$ cat src/rtl/sd_speicherer_if.sv
// RAM read port and SD writer port of the RAM-to-SD saver.
interface sd_speicherer_if #(
  parameter int unsigned ADDR_W = 15
);
  logic              RAMLesenAn;
  logic [ADDR_W-1:0] RAMAdresse;
  logic [31:0]       RAMDatenRaus;
  logic              RAMDatenBereit;
  logic [31:0]       SDAdresse;
  logic [31:0]       SDDaten;
  logic              SDSchreiben;
  logic              SDBusy;

  modport master (
    output RAMLesenAn, RAMAdresse, SDAdresse, SDDaten, SDSchreiben,
    input  RAMDatenRaus, RAMDatenBereit, SDBusy
  );

  modport slave (
    input  RAMLesenAn, RAMAdresse, SDAdresse, SDDaten, SDSchreiben,
    output RAMDatenRaus, RAMDatenBereit, SDBusy
  );
endinterface

$ cat src/rtl/sd_speicherer.sv
// RAM-to-SD saver: writes a header (count - 1) then copies RAM words to consecutive SD words.
// Optional trailing XOR checksum word when SD_PRUEFSUMME_EN is defined.
module sd_speicherer #(
  parameter int unsigned ADDR_W     = 15,
  parameter int unsigned GAP_CYCLES = 31
) (
  input  logic              Clock,
  input  logic              ResetN,
  input  logic              Start,
  input  logic [ADDR_W-1:0] StartAdresse,
  input  logic [31:0]       Wortanzahl,
  input  logic [31:0]       SDBasis,
  output logic              Busy,
  output logic              Fertig,
  output logic              Fehler,
  sd_speicherer_if.master   bus
);
  localparam int unsigned DATA_W = 32;
  localparam int unsigned GAP_W  = (GAP_CYCLES > 0) ? $clog2(GAP_CYCLES + 1) : 1;

`ifdef SD_PRUEFSUMME_EN
  typedef enum logic [2:0] {
    IDLE, GROESSE, RAMLESEN, SDSCHREIBEN, WARTEN, PRUEFSUMME, FERTIG
  } state_e;
`else
  typedef enum logic [2:0] {
    IDLE, GROESSE, RAMLESEN, SDSCHREIBEN, WARTEN, FERTIG
  } state_e;
`endif

  state_e state_q, state_d;

  logic [ADDR_W-1:0] start_q, start_d;
  logic [DATA_W-1:0] anzahl_q, anzahl_d;
  logic [DATA_W-1:0] basis_q, basis_d;
  logic [DATA_W-1:0] rest_q, rest_d;
  logic [DATA_W-1:0] idx_q, idx_d;
  logic [DATA_W-1:0] wort_q, wort_d;
  logic [GAP_W-1:0]  gap_q, gap_d;

  logic              busy_q, busy_d;
  logic              fertig_q, fertig_d;
  logic              fehler_q, fehler_d;
  logic              ram_lesen_q, ram_lesen_d;
  logic [ADDR_W-1:0] ram_adr_q, ram_adr_d;
  logic [DATA_W-1:0] sd_adr_q, sd_adr_d;
  logic [DATA_W-1:0] sd_dat_q, sd_dat_d;
  logic              sd_wr_q, sd_wr_d;
  logic              sd_frei_c;

`ifdef SD_PRUEFSUMME_EN
  logic [DATA_W-1:0] xor_q, xor_d;
  logic              pruef_done_q, pruef_done_d;
`endif

  assign sd_frei_c = !bus.SDBusy && (gap_q == '0);

  // Next-state, datapath and registered-output logic
  always_comb begin
    state_d     = state_q;
    start_d     = start_q;
    anzahl_d    = anzahl_q;
    basis_d     = basis_q;
    rest_d      = rest_q;
    idx_d       = idx_q;
    wort_d      = wort_q;
    gap_d       = gap_q;
    fehler_d    = 1'b0;
    sd_wr_d     = 1'b0;
    sd_adr_d    = '0;
    sd_dat_d    = '0;
`ifdef SD_PRUEFSUMME_EN
    xor_d        = xor_q;
    pruef_done_d = pruef_done_q;
`endif

    // The pulse cycle itself does not count towards the gap, giving one cycle of margin.
    if (!sd_wr_q && !bus.SDBusy && (gap_q != '0)) begin
      gap_d = gap_q - GAP_W'(1);
    end

    case (state_q)
      IDLE: begin
        if (Start) begin
          if (Wortanzahl != '0) begin
            start_d  = StartAdresse;
            anzahl_d = Wortanzahl;
            basis_d  = SDBasis;
            rest_d   = Wortanzahl;
            idx_d    = '0;
`ifdef SD_PRUEFSUMME_EN
            xor_d        = '0;
            pruef_done_d = 1'b0;
`endif
            state_d  = GROESSE;
          end else begin
            fehler_d = 1'b1;
          end
        end
      end

      GROESSE: begin
        if (sd_frei_c) begin
          sd_wr_d  = 1'b1;
          sd_adr_d = basis_q;
          sd_dat_d = anzahl_q - DATA_W'(1);
          gap_d    = GAP_W'(GAP_CYCLES);
          state_d  = WARTEN;
        end
      end

      RAMLESEN: begin
        if (bus.RAMDatenBereit) begin
          wort_d  = bus.RAMDatenRaus;
          state_d = SDSCHREIBEN;
        end
      end

      SDSCHREIBEN: begin
        if (sd_frei_c) begin
          sd_wr_d  = 1'b1;
          sd_adr_d = basis_q + DATA_W'(1) + idx_q;
          sd_dat_d = wort_q;
          gap_d    = GAP_W'(GAP_CYCLES);
          idx_d    = idx_q + DATA_W'(1);
          rest_d   = rest_q - DATA_W'(1);
`ifdef SD_PRUEFSUMME_EN
          xor_d    = xor_q ^ wort_q;
`endif
          state_d  = WARTEN;
        end
      end

      WARTEN: begin
        if (gap_q == '0) begin
          if (rest_q != '0) begin
            state_d = RAMLESEN;
          end
`ifdef SD_PRUEFSUMME_EN
          else if (!pruef_done_q) begin
            state_d = PRUEFSUMME;
          end
`endif
          else begin
            state_d = FERTIG;
          end
        end
      end

`ifdef SD_PRUEFSUMME_EN
      // idx equals the word count here, so the checksum lands right after the last data word
      PRUEFSUMME: begin
        if (sd_frei_c) begin
          sd_wr_d      = 1'b1;
          sd_adr_d     = basis_q + DATA_W'(1) + idx_q;
          sd_dat_d     = xor_q;
          gap_d        = GAP_W'(GAP_CYCLES);
          pruef_done_d = 1'b1;
          state_d      = WARTEN;
        end
      end
`endif

      FERTIG: begin
        state_d = IDLE;
      end

      default: begin
        state_d = IDLE;
      end
    endcase

    busy_d      = (state_d != IDLE) && (state_d != FERTIG);
    fertig_d    = (state_d == FERTIG);
    ram_lesen_d = (state_d == RAMLESEN);
    ram_adr_d   = ram_lesen_d ? (start_q + ADDR_W'(idx_d)) : '0;
  end

  always_ff @(posedge Clock) begin
    if (!ResetN) begin
      state_q     <= IDLE;
      start_q     <= '0;
      anzahl_q    <= '0;
      basis_q     <= '0;
      rest_q      <= '0;
      idx_q       <= '0;
      wort_q      <= '0;
      gap_q       <= '0;
      busy_q      <= 1'b0;
      fertig_q    <= 1'b0;
      fehler_q    <= 1'b0;
      ram_lesen_q <= 1'b0;
      ram_adr_q   <= '0;
      sd_adr_q    <= '0;
      sd_dat_q    <= '0;
      sd_wr_q     <= 1'b0;
    end else begin
      state_q     <= state_d;
      start_q     <= start_d;
      anzahl_q    <= anzahl_d;
      basis_q     <= basis_d;
      rest_q      <= rest_d;
      idx_q       <= idx_d;
      wort_q      <= wort_d;
      gap_q       <= gap_d;
      busy_q      <= busy_d;
      fertig_q    <= fertig_d;
      fehler_q    <= fehler_d;
      ram_lesen_q <= ram_lesen_d;
      ram_adr_q   <= ram_adr_d;
      sd_adr_q    <= sd_adr_d;
      sd_dat_q    <= sd_dat_d;
      sd_wr_q     <= sd_wr_d;
    end
  end

`ifdef SD_PRUEFSUMME_EN
  always_ff @(posedge Clock) begin
    if (!ResetN) begin
      xor_q        <= '0;
      pruef_done_q <= 1'b0;
    end else begin
      xor_q        <= xor_d;
      pruef_done_q <= pruef_done_d;
    end
  end
`endif

  assign Busy            = busy_q;
  assign Fertig          = fertig_q;
  assign Fehler          = fehler_q;
  assign bus.RAMLesenAn  = ram_lesen_q;
  assign bus.RAMAdresse  = ram_adr_q;
  assign bus.SDAdresse   = sd_adr_q;
  assign bus.SDDaten     = sd_dat_q;
  assign bus.SDSchreiben = sd_wr_q;
endmodule

$ cat src/flat_wrapper.sv
// flat-port wrapper written by rule: the top's interface ports become plain ports
module sd_speicherer_flat 
#(
  parameter int unsigned ADDR_W     = 15,
  parameter int unsigned GAP_CYCLES = 31
)
  (Clock, ResetN, Start, StartAdresse, Wortanzahl, SDBasis, Busy, Fertig, Fehler, bus_RAMLesenAn, bus_RAMAdresse, bus_SDAdresse, bus_SDDaten, bus_SDSchreiben, bus_RAMDatenRaus, bus_RAMDatenBereit, bus_SDBusy);
  sd_speicherer_if #(.ADDR_W(ADDR_W)) bus_i ();
  input  logic Clock;
  input  logic ResetN;
  input  logic Start;
  input  logic [ADDR_W-1:0] StartAdresse;
  input  logic [31:0] Wortanzahl;
  input  logic [31:0] SDBasis;
  output logic Busy;
  output logic Fertig;
  output logic Fehler;
  output wire logic [$bits(bus_i.RAMLesenAn)-1:0] bus_RAMLesenAn;
  output wire logic [$bits(bus_i.RAMAdresse)-1:0] bus_RAMAdresse;
  output wire logic [$bits(bus_i.SDAdresse)-1:0] bus_SDAdresse;
  output wire logic [$bits(bus_i.SDDaten)-1:0] bus_SDDaten;
  output wire logic [$bits(bus_i.SDSchreiben)-1:0] bus_SDSchreiben;
  input wire logic [$bits(bus_i.RAMDatenRaus)-1:0] bus_RAMDatenRaus;
  input wire logic [$bits(bus_i.RAMDatenBereit)-1:0] bus_RAMDatenBereit;
  input wire logic [$bits(bus_i.SDBusy)-1:0] bus_SDBusy;
  assign bus_RAMLesenAn = bus_i.RAMLesenAn;
  assign bus_RAMAdresse = bus_i.RAMAdresse;
  assign bus_SDAdresse = bus_i.SDAdresse;
  assign bus_SDDaten = bus_i.SDDaten;
  assign bus_SDSchreiben = bus_i.SDSchreiben;
  assign bus_i.RAMDatenRaus = bus_RAMDatenRaus;
  assign bus_i.RAMDatenBereit = bus_RAMDatenBereit;
  assign bus_i.SDBusy = bus_SDBusy;
  sd_speicherer #(.ADDR_W(ADDR_W), .GAP_CYCLES(GAP_CYCLES)) u_core (.Clock(Clock), .ResetN(ResetN), .Start(Start), .StartAdresse(StartAdresse), .Wortanzahl(Wortanzahl), .SDBasis(SDBasis), .Busy(Busy), .Fertig(Fertig), .Fehler(Fehler), .bus(bus_i));
endmodule
$ cat config.mk
export PLATFORM = asap7
export DESIGN_NAME = sd_speicherer_flat
export DESIGN_NICKNAME = d
export VERILOG_FILES = /design/src/rtl/sd_speicherer_if.sv /design/src/rtl/sd_speicherer.sv /design/src/flat_wrapper.sv
export SDC_FILE = /design/constraint.sdc
export NUM_CORES = 1
export LEC_CHECK = 0
export BUFFER_PORTS_ARGS = -buffer_cell BUFx3_ASAP7_75t_R
export CORE_ASPECT_RATIO = 0.5
export CORE_MARGIN = 2
export CORE_UTILIZATION = 55
export CORNER = TC
export DETAILED_ROUTE_END_ITERATION = 10
export MAX_ROUTING_LAYER = M5
export PLACE_DENSITY_LB_ADDON = 0.25
export SLEW_MARGIN = 5
export SYNTH_ARGS = -nofsm -noshare
export SYNTH_HDL_FRONTEND = slang
export SYNTH_SLANG_ARGS = --single-unit
$ cat constraint.sdc
# times in ps, capacitances in fF
create_clock -name Clock -period 1290 [get_ports Clock]
set_clock_uncertainty 15 [all_clocks]
set_input_delay 258 -clock Clock [delete_from_list [all_inputs] [get_ports Clock]]
set_output_delay 258 -clock Clock [all_outputs]
set_load 2 [all_outputs]
# Word level (Yosys, flattened, before mapping)
# Index checks and enable logic that the tools add are counted.
# W data, S select, Z words.
# classes
n_addsub	7
n_eq_ne	10
muxes	26
n_reduce_logical	20
# ops
operator	n
$mux W32	10
$pmux W32 S2	4
$add A32 B1 Y32 const B	2
$reduce_bool A32 Y1	2
$sub A32 B1 Y32 const B	2
$add A32 B32 Y32	1
$mux W3	6
$add A15 B15 Y15	1
$mux W5	3
$pmux W3 S4	1
$eq A3 B2 Y1 const B	3
$eq A3 B3 Y1 const B	2
$reduce_and A2 Y1	3
$reduce_and A3 Y1	2
$logic_not A5 Y1	1
$reduce_bool A5 Y1	1
$sub A5 B1 Y5 const B	1
$logic_and A1 B1 Y1	4
$ne A2 B1 Y1 const B	2
$reduce_and A4 Y1	1
$eq A3 B1 Y1 const B	1
$logic_not A3 Y1	1
$ne A3 B3 Y1 const B	1
$reduce_bool A3 Y1	1
5 further kinds	7
# word_totals
reg_bits	267
inputBits	116
out_inout_bits	84
elab_cells	80

# Longest topological paths before layout
# Gate-level depths: netlist of run 1.
# depth
word_depth	6
depth_mapped	18
depth_no_buf	16

# Least setup slack after synthesis of run 1
# Ideal clock, no wire load.
# synth_path
path_type	input to register
startpoint	input Wortanzahl[6]
endpoint	register u_core.ram_adr_q[12], in the netlist u_core.bus.RAMAdresse[12]
setup_time_ps	17.2
arrival_ps	785.6
required_time_ps	1257.8
setup_slack_ps	472.1
path_stages	18
n_path_buf	3
path_cell_list	OR4x1 -> OR5x1 -> OR4x1 -> BUFx2 -> NAND2x1 -> BUFx2 -> BUFx2 -> NAND2x1 -> FAx1 -> OA21x2 -> AO221x1 -> AO222x2 -> NAND2x1 -> MAJx2 -> OA21x2 -> OA21x2 -> XOR2x2 -> AND2x2
# synth_via
elab_chain_len	6
word_cells_on_any_way	10
cone_classes	1 x add/sub; 1 x eq/ne; 6 x mux; 2 x reduce/logical
# synth_lines
item	line_no	source
start, declared	flat_wrapper.sv:13	input logic [31:0] Wortanzahl;
$reduce_bool A32 Y1 *	sd_speicherer.sv:85	if (Wortanzahl != '0) begin
branches (longest 5 deep; another with $add A15 B15 Y15)	-	
end signal, assigned	sd_speicherer.sv:210	ram_adr_q <= ram_adr_d;
end, declared	sd_speicherer.sv:45	logic [ADDR_W-1:0] ram_adr_q, ram_adr_d;
# Every way passes the cells marked *. The select of a mux whose other input is x is not followed.
# A chain may end at the register's enable or synchronous reset.

# Worst setup path in the final report of run 1
# layout_path
startpoint	input Wortanzahl[22]
endpoint	register u_core.ram_adr_q[12], in the netlist u_core.bus.RAMAdresse[12]
# The elaborated chain is that of the path after synthesis.

==> results of run 1 <==
[logic make-up (layout without fill, tap and decap cells)]
kind of cell | after synthesis | count (layout) | share of synthesized area (%)
flops | 267 | 267 | 35.9
fa+ha+maj | 43 | 43 | 2.67
simple gates | 545 | 545 | 22.8
buf+inv | 258 | 377 | 6.84
compound gates | 429 | 429 | 22.5
xor+xnor | 126 | 126 | 9.32
[cells in the final DEF, fill, tap and decap left out, types with 6 or more instances in the layout]
| master | instances |
|---|---|
| OR4x1 | 15 |
| OR5x1 | 9 |
| OA21x2 | 85 |
| OR2x2 | 38 |
| AOI21x1 | 30 |
| OAI21x1 | 29 |
| AND3x1 | 55 |
| AND2x2 | 139 |
| AND4x1 | 29 |
| XNOR2x2 | 53 |
| BUFx3 | 207 |
| MAJx2 | 41 |
| AO32x1 | 9 |
| AND5x1 | 13 |
| NAND2x1 | 159 |
| OAI22x1 | 33 |
| NOR2x1 | 49 |
| XOR2x2 | 73 |
| AO22x1 | 6 |
| OA211x2 | 128 |
| OR3x1 | 33 |
| AO21x1 | 84 |
| BUFx16f | 12 |
| DFFHQNx1 | 267 |
| INVx1 | 143 |
[worst min path at each step]
stage	startpoint	endpoint	slack, ps	cells past startpoint
2_1_floorplan	u_core.wort_q[28]	u_core.bus.SDDaten[28]	38	1
3_3_place_gp	u_core.wort_q[28]	u_core.bus.SDDaten[28]	39	1
3_5_place_dp	u_core.wort_q[29]	u_core.bus.SDDaten[29]	39	1
4_1_cts	u_core.wort_q[31]	u_core.bus.SDDaten[31]	34	1
5_1_grt	u_core.wort_q[31]	u_core.bus.SDDaten[31]	36	1
6_report	u_core.wort_q[31]	u_core.bus.SDDaten[31]	36	1
[sequential cells by signal, summed over array words and instances (netlist names)]
register / count
u_core.wort_q: 32
u_core.Fehler: 1
u_core.gap_q: 5
u_core.bus.SDSchreiben: 1
u_core.anzahl_q: 32
u_core.idx_q: 32
u_core.Fertig: 1
u_core.Busy: 1
u_core.bus.SDAdresse: 32
u_core.rest_q: 32
u_core.start_q: 15
u_core.basis_q: 32
u_core.bus.RAMAdresse: 15
u_core.state_q: 3
u_core.bus.SDDaten: 32
u_core.bus.RAMLesenAn: 1
[layer usage]
| metal | global-route usage [%] | share of wire, % |
|---|---|---|
| M7 | - | 0 |
| M6 | - | 0 |
| M5 | 3.61 | 7.1 |
| M4 | 1.65 | 6.5 |
| M3 | 20.0 | 50 |
| M2 | 19.9 | 36 |
[power by group]
group / internal [mW] / switching (mW) / total, mW
logic: 0.0896 / 0.0831 / 0.173
registers: 0.280 / 0.0301 / 0.310
clock network: 0.0858 / 0.0876 / 0.173
total: 0.455 / 0.201 / 0.656
[final cells by class]
class / count / share of cell area (%)
sequential: 267 / 32.9
clock buffer: 22 / 2.22
timing repair buffer: 209 / 7.79
multi-input combinational: 1143 / 52.5
clock inverter: 3 / 0.284
tap: 128 / 1.58
inverter: 143 / 2.65
[per-stage QoR]
step / util [%] / cell area, sq um / instances / power [mW] / setup WS [ps]
2_1_floorplan: - / 217 / 1668 / 0.463 / 472
3_3_place_gp: 59.7 / 230 / 1890 / 0.488 / 309
3_5_place_dp: 59.7 / 230 / 1890 / 0.491 / 303
4_1_cts: 61.2 / 236 / 1915 / 0.658 / 395
5_1_grt: 61.2 / 236 / 1915 / 0.673 / 376
6_report: 61.2 / 236 / 1915 / 0.656 / 390
==> reports/results.ini, run 1 <==
[detailed_routing]
wl_per_cell_microns = 2.43
wl_m4_microns = 303
wl_m3_microns = 2330
drcViolationCount = 0
wl_microns = 4650
drtIter0Drc = 438
ant_nets = 0
m2Wirelength_microns = 1690
viasPerCell = 7.86
firstDrtPassIters = 5
routed-via-count = 15100

[finish]
fillers = 2009
drive_gt1_share_pct = 45.0
num_antenna_cells = 0
area_growth_syn_to_layout_pct = 8.98
layout.area.seq_sq_um = 77.9
nets = 1897
multi_input_area_sq_um = 124

[placement]
portBuffers = 199
routabilityCongestion = 0.646
dp_hpwl_microns = 3440

[sta]
timing.fmax_mhz = 1110
worst_slew_pin_slew_ps = 228
rsz0062_at_grt = no
whs_ps = 35.8
hold_viol_final = 0
setup_tns_ps = 0
post-route-min-period_ps = 900
slew_headroom_pct = 28.8
maxSlewViolCount = 0
setup_viol = 0
period_share_pct = 69.7

[job]
max-cap-violations = 0

[floorplan]
fp.dieH_microns = 18.0
fp.dieW_microns = 32.1
start_util_pct = 56.2
num_rows = 51
num_io_pins = 200
dieArea_sq_um = 579
core_area_sq_um = 386

[logic_synthesis]
yosysMostFrequentCell = DFFHQNx1
ys.flop_type = DFFHQNx1
synth_seq_cells = 267
synth.largest_area_cell = DFFHQNx1
syn_nets = 1786
async_flop_share_pct = 0
synth_top_area_share_pct = 35.9
synth_cell_types = 39
synthTopCellsByCount = DFFHQNx1 (267), NAND2x1 (159), INVx1 (143)
yosysWarnings = 1
yosysSeqAreaShare_pct = 35.9
synthCells = 1668
syn_avg_cell_area_sq_um = 0.130
synth_area_leaders = DFFHQNx1 (36%), OA211x2 (6.9%), NAND2x1 (6.4%)
syn-cell-area_sq_um = 217

[global_routing]
grt_first_pass_wirelength_microns = 7190
gr-usage-all-layers_pct = 12.1
overflow = 0
grt_pass1_vias = 14100
grt_max_degree = 104

[clock_network]
cts_tree = built
insertion_delay_ps = 87
clk_pin_slew_ps = 17
clock_sinks = 267
htreeDepth = 1
cts_setup_buffers = 0
cts.repair.resized = 0
cts_buffers = 15
cts_hold_buf = 0
clock_path_buffers = 3
cts-root-buf = BUFx8

[critical_path]
critPathSlowestCell = AO21x2
crit_family = compound AO/OA/AOI/OAI gates
rrSetupSlack_ps = 440
cp.arrival_ps = 953
path_common_cell = OA21x2
cp-endpoint = u_core.bus.RAMAdresse[12]
path_max_fanout = 50
cp_slowest_stage_delay_ps = 112
cp_data_required_time_ps = 1344
worst-path-buf-inv = 1
start_kind = input pin
crit_cells = 17
regToRegStartpoint = u_core.state_q[1]
path_class = input pin to register
cp-end-kind = register
setup.worst_path.start = Wortanzahl[22]
timing.rr.end = u_core.bus.RAMAdresse[14]
crit_path_cell_trace = BUFx3, OR4x1, OR5x1, OR4x1, AO21x2, OA21x2, OR2x2, FAx1, OA21x2, AO221x1, AO222x2, NAND2x1, MAJx2, OA21x2, OA21x2, XOR2x2, AND2x2
r2r_cells = 15

[status]
status = complete, no violations

[power_and_ir_drop]
power_leakage_nw = 231
ir_drop_mv = 1.02
powerDensity_nw_per_um2 = 2780

[hold_path]
hold_class = register to register

Note: power is estimated with default switching activity, not from simulation.
==> run 2: changes to the inputs <==
- ABC_AREA: not set -> 1
- CORE_UTILIZATION: 55 -> 54
- clock period: 1290 -> 791 ps (I/O delays scaled with it)
==> run 2 against run 1 <==
Compared with the run above:
- largest power group unchanged
- synthesized cell count rose by 24%
- largest cell class unchanged
- clock power rose by 68%
- sequential share of layout area fell by 3.5 points
- design area rose by 12%
==> reports/results.ini, run 2 <==
[global_routing]
overflow = 0  ; unchanged
grt_max_degree = 84  ; -19%
grt_pass1_vias = 16000  ; +13%
gr-usage-all-layers_pct = 12.3  ; +0.18 points
grt_first_pass_wirelength_microns = 8060  ; +12%

[detailed_routing]
viasPerCell = 7.29  ; -7.3%
drcViolationCount = 0  ; unchanged
routed-via-count = 17100  ; +14%
firstDrtPassIters = 4  ; -1
drtIter0Drc = 265  ; -39%
ant_nets = 0  ; unchanged
wl_microns = 5200  ; +12%
wl_per_cell_microns = 2.21  ; -9.0%

[critical_path]
cp.arrival_ps = 676  ; -277 ps
rrSetupSlack_ps = 168  ; -272 ps
cp-end-kind = register
path_class = register to register
path_max_fanout = 43  ; -14%
cp_data_required_time_ps = 844  ; -499 ps
start_kind = register

[logic_synthesis]
ys.flop_type = DFFHQNx1
synth_top_area_share_pct = 32.1  ; -3.8 points
syn-cell-area_sq_um = 243  ; +12%
async_flop_share_pct = 0  ; unchanged
yosysMostFrequentCell = INVx1
synthTopCellsByCount = INVx1 (336), DFFHQNx1 (267), OA21x2 (211)
yosysSeqAreaShare_pct = 32.1  ; -3.8 points
syn_avg_cell_area_sq_um = 0.117  ; -9.8%
syn_nets = 2189  ; +23%
synth_seq_cells = 267  ; unchanged
synth.largest_area_cell = DFFHQNx1
synthCells = 2071  ; +24%
synth_area_leaders = DFFHQNx1 (32%), OA21x2 (8.9%), AOI21x1 (7.4%)
synth_cell_types = 40  ; +2.6%
yosysWarnings = 1  ; unchanged

[sta]
rsz0062_at_grt = no
timing.fmax_mhz = 1610
setup_viol = 0  ; unchanged
maxSlewViolCount = 0  ; unchanged
period_share_pct = 78.7
post-route-min-period_ps = 623
slew_headroom_pct = 18.3  ; -11 points
setup_tns_ps = 0  ; unchanged
setup_slack_ps = 168  ; -222 ps
worst_slew_pin_slew_ps = 262  ; +33.6 ps
hold_viol_final = 0  ; unchanged

[job]
max-cap-violations = 0  ; unchanged

[floorplan]
fp.dieW_microns = 34.0  ; +5.9%
dieArea_sq_um = 646  ; +12%
start_util_pct = 55.7  ; -0.52 points
num_io_pins = 200  ; unchanged
core_area_sq_um = 436  ; +13%
num_rows = 54  ; +5.9%
fp.dieH_microns = 19.0  ; +5.3%

[finish]
fin_util_pct = 60.6  ; -0.60 points
layout_commonest_cell = INVx1
num_antenna_cells = 0  ; unchanged
final_cell_mix = INVx1 (333), DFFHQNx1 (267), OA21x2 (211)
nets = 2326  ; +23%
drive_gt1_share_pct = 33.1  ; -12 points
area_growth_syn_to_layout_pct = 8.91  ; about the same
final_cell_area_sq_um = 264  ; +12%

[status]
status = complete, no violations

[clock_network]
cts_tree = built
clk_pin_slew_ps = 22  ; +5 ps
htreeDepth = 1  ; unchanged
cts_hold_buf = 0  ; unchanged
cts_buffers = 15  ; unchanged
clock_sinks = 267  ; unchanged
cts-root-buf = BUFx8
cts_setup_buffers = 0  ; unchanged
cts.repair.resized = 0  ; unchanged
insertion_delay_ps = 89  ; +2 ps
clock_path_buffers = 3  ; unchanged

[placement]
post-place-ws_ps = 173  ; -131 ps
place_area_sq_um = 258  ; +12%
routabilityCongestion = 0.636  ; -1.6%
dp_hpwl_microns = 3990  ; +16%
portBuffers = 199  ; unchanged

[power_and_ir_drop]
total_power_mw = 1.17  ; +78%
power_leakage_nw = 249  ; +8.0%
ir_drop_mv = 2.03  ; +99%
powerDensity_nw_per_um2 = 4410  ; +59%

[hold_path]
hold_class = register to register

[run 2: cell count changes after synthesis, sizes merged, moves of 27 or more]
cell / previous run / this run
OA21: 85 / 211
XNOR2: 53 / 13
AOI21: 30 / 154
OAI22: 33 / 2
OAI21: 29 / 71
AO21: 85 / 140
AND2: 139 / 108
OA211: 128 / 46
INV: 143 / 344
OR2: 38 / 11
NOR2: 49 / 196
MAJ: 41 / 1
NAND2: 159 / 190
[run 2: cell families (layout without fill, tap and decap cells)]
group / count (synthesis) / count (layout) / synth area share (%)
compound gates: 648 / 648 / 28.6
simple gates: 638 / 638 / 24.7
buf+inv: 435 / 581 / 9.15
flops: 267 / 267 / 32.1
xor+xnor: 80 / 80 / 5.28
fa+ha+maj: 3 / 3 / 0.222
[run 2: area by class of cell]
| type | instances | area [sq um] |
|---|---|---|
| repair buffers | 211 | 18.6 |
| clock inverters | 7 | 0.962 |
| fillers | 2450 | 172 |
| multi-input cells | 1369 | 143 |
| flip-flops and latches | 267 | 77.9 |
| well taps | 136 | 3.97 |
| inverters | 344 | 15.2 |
| clock buffers | 19 | 5.10 |
[run 2: worst paths after layout]
kind | endpoint | depth (start not counted) | from
worst min register to register | u_core.wort_q[2] | 1 | u_core.wort_q[2]
worst max-delay path | u_core.bus.RAMAdresse[13] | 16 | u_core.state_q[0]
worst min-delay path | u_core.wort_q[2] | 1 | u_core.wort_q[2]
worst max register to register | u_core.bus.RAMAdresse[13] | 16 | u_core.state_q[0]
[run 2: metrics by stage]
stage / hold slack, ps / std cells
global route: 42.4 / 2353
finish: 40.7 / 2353
floorplan: 38.4 / 2071
global placement: 40.0 / 2327
CTS: 41.2 / 2353
detailed placement: 41.2 / 2327
[run 2: critical path, stage by stage, from the launching register on]
cell      delay (ps)
DFFHQNx1          74
NOR2x2            27
NAND2x2           88
INVx3             26
NAND2x2           64
INVx2             21
BUFx3             57
AOI21x1           27
AOI21x1           21
XOR2x2            49
AND2x2            25
INVx1             13
NOR2x1            26
INVx2             15
OAI21x1           16
OAI21x1           12
AOI21x1           12
[run 2: report_power, final]
| part | switching [mW] | internal (mW) | total [mW] |
|---|---|---|---|
| sequential | 0.0371 | 0.463 | 0.500 |
| combinational | 0.214 | 0.160 | 0.374 |
| clock | 0.150 | 0.142 | 0.291 |
| total | 0.401 | 0.764 | 1.17 |
[run 2: per-layer routing]
metal  track usage, %  up-vias  routed length [microns]
M7                  -        -                        0
M2               21.7     9237                     2040
M6                  -        0                        0
M1                  -     6944                        -
M3               19.4      760                     2500
M4               1.84      201                      383
M5               2.88        0                      274
==> run 3: changes to the inputs <==
- clock period: 791 -> 540 ps (I/O delays scaled with it)
==> run 3 against run 2 <==
Compared with the run above:
- count of clock-buffer cells in the layout grew 2
- via count grew 0.74%
- hold slack lost 17 ps
- non-clock buffer count grew 8
- register-to-register slack lost 150 ps
- first-iteration DRC count grew 32%
- combinational power grew 48%
- worst setup slack lost 150 ps
- clock power grew 52%
- critical path depth grew 3
- wire length grew 0.46%
- global-route usage is essentially flat
- critical endpoint is now u_core.bus.RAMAdresse[14]
==> reports/results.ini, run 3 (synthesized netlist as in run 2, its figures left out) <==
[status]
status = complete, no violations

[detailed_routing]
viasPerCell = 7.32  ; +0.44%
wl_per_cell_microns = 2.21  ; +0.16%
firstDrtPassIters = 4  ; unchanged
ant_nets = 0  ; unchanged
drtIter0Drc = 350  ; +32%
routed-via-count = 17300  ; +0.74%
wl_microns = 5230  ; +0.46%
drcViolationCount = 0  ; unchanged

[floorplan]
core_area_sq_um = 436  ; unchanged
num_rows = 54  ; unchanged
start_util_pct = 55.7  ; unchanged
num_io_pins = 200  ; unchanged
dieArea_sq_um = 646  ; unchanged
fp.dieW_microns = 34.0  ; unchanged
fp.dieH_microns = 19.0  ; unchanged

[critical_path]
critPathSlowestCell = DFFHQNx1
path_max_fanout = 10  ; -77%
cp.arrival_ps = 576  ; -100 ps
path_class = register to register
cp-end-kind = register
cp_data_required_time_ps = 599  ; -246 ps
start_kind = register
crit_family = simple AND/OR/NAND/NOR gates
crit_path_cell_trace = NAND2x2, NOR2x2, NAND2x2, NOR2x2, NAND2x2, INVx2, NAND2x1, OA21x2, NOR2x1, INVx1, FAx1, INVx1, NOR3x1, OAI21x1, OAI21x1, INVx1, NOR2x1, OAI21x1, AOI21x1
worst-path-buf-inv = 4  ; -1
cp_slowest_stage_delay_ps = 71  ; -17 ps

[clock_network]
insertion_delay_ps = 89  ; about the same
cts_tree = built
cts_setup_buffers = 0  ; unchanged
cts_buffers = 15  ; unchanged
clock_path_buffers = 3  ; unchanged
cts_hold_buf = 0  ; unchanged
htreeDepth = 1  ; unchanged
clock_sinks = 267  ; unchanged
cts-root-buf = BUFx8
clk_pin_slew_ps = 24  ; +3 ps
cts.repair.resized = 0  ; unchanged

[power_and_ir_drop]
powerDensity_nw_per_um2 = 6510  ; +48%
p_switching_uw = 585  ; +46%
swShare_pct = 33.9  ; -0.55 points
intPower_mw = 1.14  ; +49%
power_frac_clock_pct = 25.5  ; +0.5 points
p_comb_share_pct = 32.1  ; about the same
power_leakage_nw = 251  ; +0.97%
seqPwrFrac_pct = 42.4  ; -0.5 points
ir_drop_mv = 2.98  ; +46%

[sta]
timing.fmax_mhz = 1930  ; +20%
rsz0062_at_grt = no
setup_viol = 0  ; unchanged
worst_slew_pin_slew_ps = 213  ; -48.2 ps
setup_tns_ps = 0  ; unchanged
maxSlewViolCount = 0  ; unchanged
period_share_pct = 95.9  ; +17 points
hold_viol_final = 0  ; unchanged
slew_headroom_pct = 33.3  ; +15 points
post-route-min-period_ps = 518  ; -105 ps

[finish]
area_growth_syn_to_layout_pct = 9.37
nets = 2334  ; +0.34%
num_antenna_cells = 0  ; unchanged
layout_commonest_cell = INVx1
final_cell_area_sq_um = 266  ; +0.42%
drive_gt1_share_pct = 33.3  ; +0.21 points
final_cell_mix = INVx1 (333), DFFHQNx1 (267), OA21x2 (211), BUFx3 (211), NOR2x1 (184)

[global_routing]
grt_first_pass_wirelength_microns = 8060  ; about the same
grt_pass1_vias = 15800  ; -1.1%
m4_usage_pct = 1.86  ; +0.018 points
grt_use_m3_pct = 19.4  ; -0.046 points
m2_usage_pct = 21.8  ; +0.092 points
gr-usage-all-layers_pct = 12.3  ; +0.017 points
top_usage_layer = M2
overflow = 0  ; unchanged
grt_max_degree = 102  ; +21%

[placement]
routabilityCongestion = 0.635  ; -0.20%
portBuffers = 199  ; unchanged
place_area_sq_um = 259  ; +0.41%
dp_hpwl_microns = 4030  ; +0.88%

[job]
max-cap-violations = 0  ; unchanged

[hold_path]
hold_class = input pin to register

run 3: cell types whose count changed in the layout (fill, tap and decap cells not counted), sizes merged:
| cell | before | now |
|---|---|---|
| INV | 350 | 348 |
| BUF | 230 | 240 |
| CKINVDC | 1 | 0 |
run 3: worst paths after layout:
path,from,endpoint,slack (ps),depth (start not counted)
hold reg to reg,u_core.wort_q[2],u_core.wort_q[2],40,1
setup reg to reg,u_core.gap_q[2],u_core.bus.RAMAdresse[14],22,19
hold / removal,bus_RAMDatenRaus[5],u_core.wort_q[5],24,2
setup / recovery,u_core.gap_q[2],u_core.bus.RAMAdresse[14],22,19
run 3: final cells by class:
type	count	area, sq um
Clock buffer	21	5.67
Clock inverter	4	0.467
Fill cell	2365	171
Inverter	344	15.2
Multi-Input combinational cell	1369	143
Sequential cell	267	77.9
Tap cell	136	3.97
Timing Repair Buffer	219	19.6
run 3: routing by layer:
layer  vias to the layer above  share of wire (%)  wire, microns
M5                           0                5.4            284
M6                           0                  0              0
M2                        9301                 39           2030
M3                         812                 48           2510
M4                         197                7.6            397
M1                        6959                  -              -
M7                           -                  0              0
run 3: power by group through the flow:
stage	Sequential [mW]	Clock [mW]	Combinational (mW)
2_1_floorplan	0.747	0	0.478
3_3_place_gp	0.754	0	0.549
3_5_place_dp	0.754	0	0.552
4_1_cts	0.734	0.443	0.555
5_1_grt	0.735	0.460	0.580
6_report	0.732	0.441	0.555
run 3: stage by stage:
stage	std cells	hold WS [ps]	utilization, %	power, mW	setup WS [ps]
after global placement	2335	39.7	59.5	1.30	32.2
after detailed placement	2335	40.2	59.5	1.31	27.6
after CTS	2360	23.0	60.9	1.73	30.3
final	2360	23.7	60.9	1.73	22.3
after floorplan	2071	38.4	-	1.23	63.9
after global routing	2360	19.0	60.9	1.78	6.49
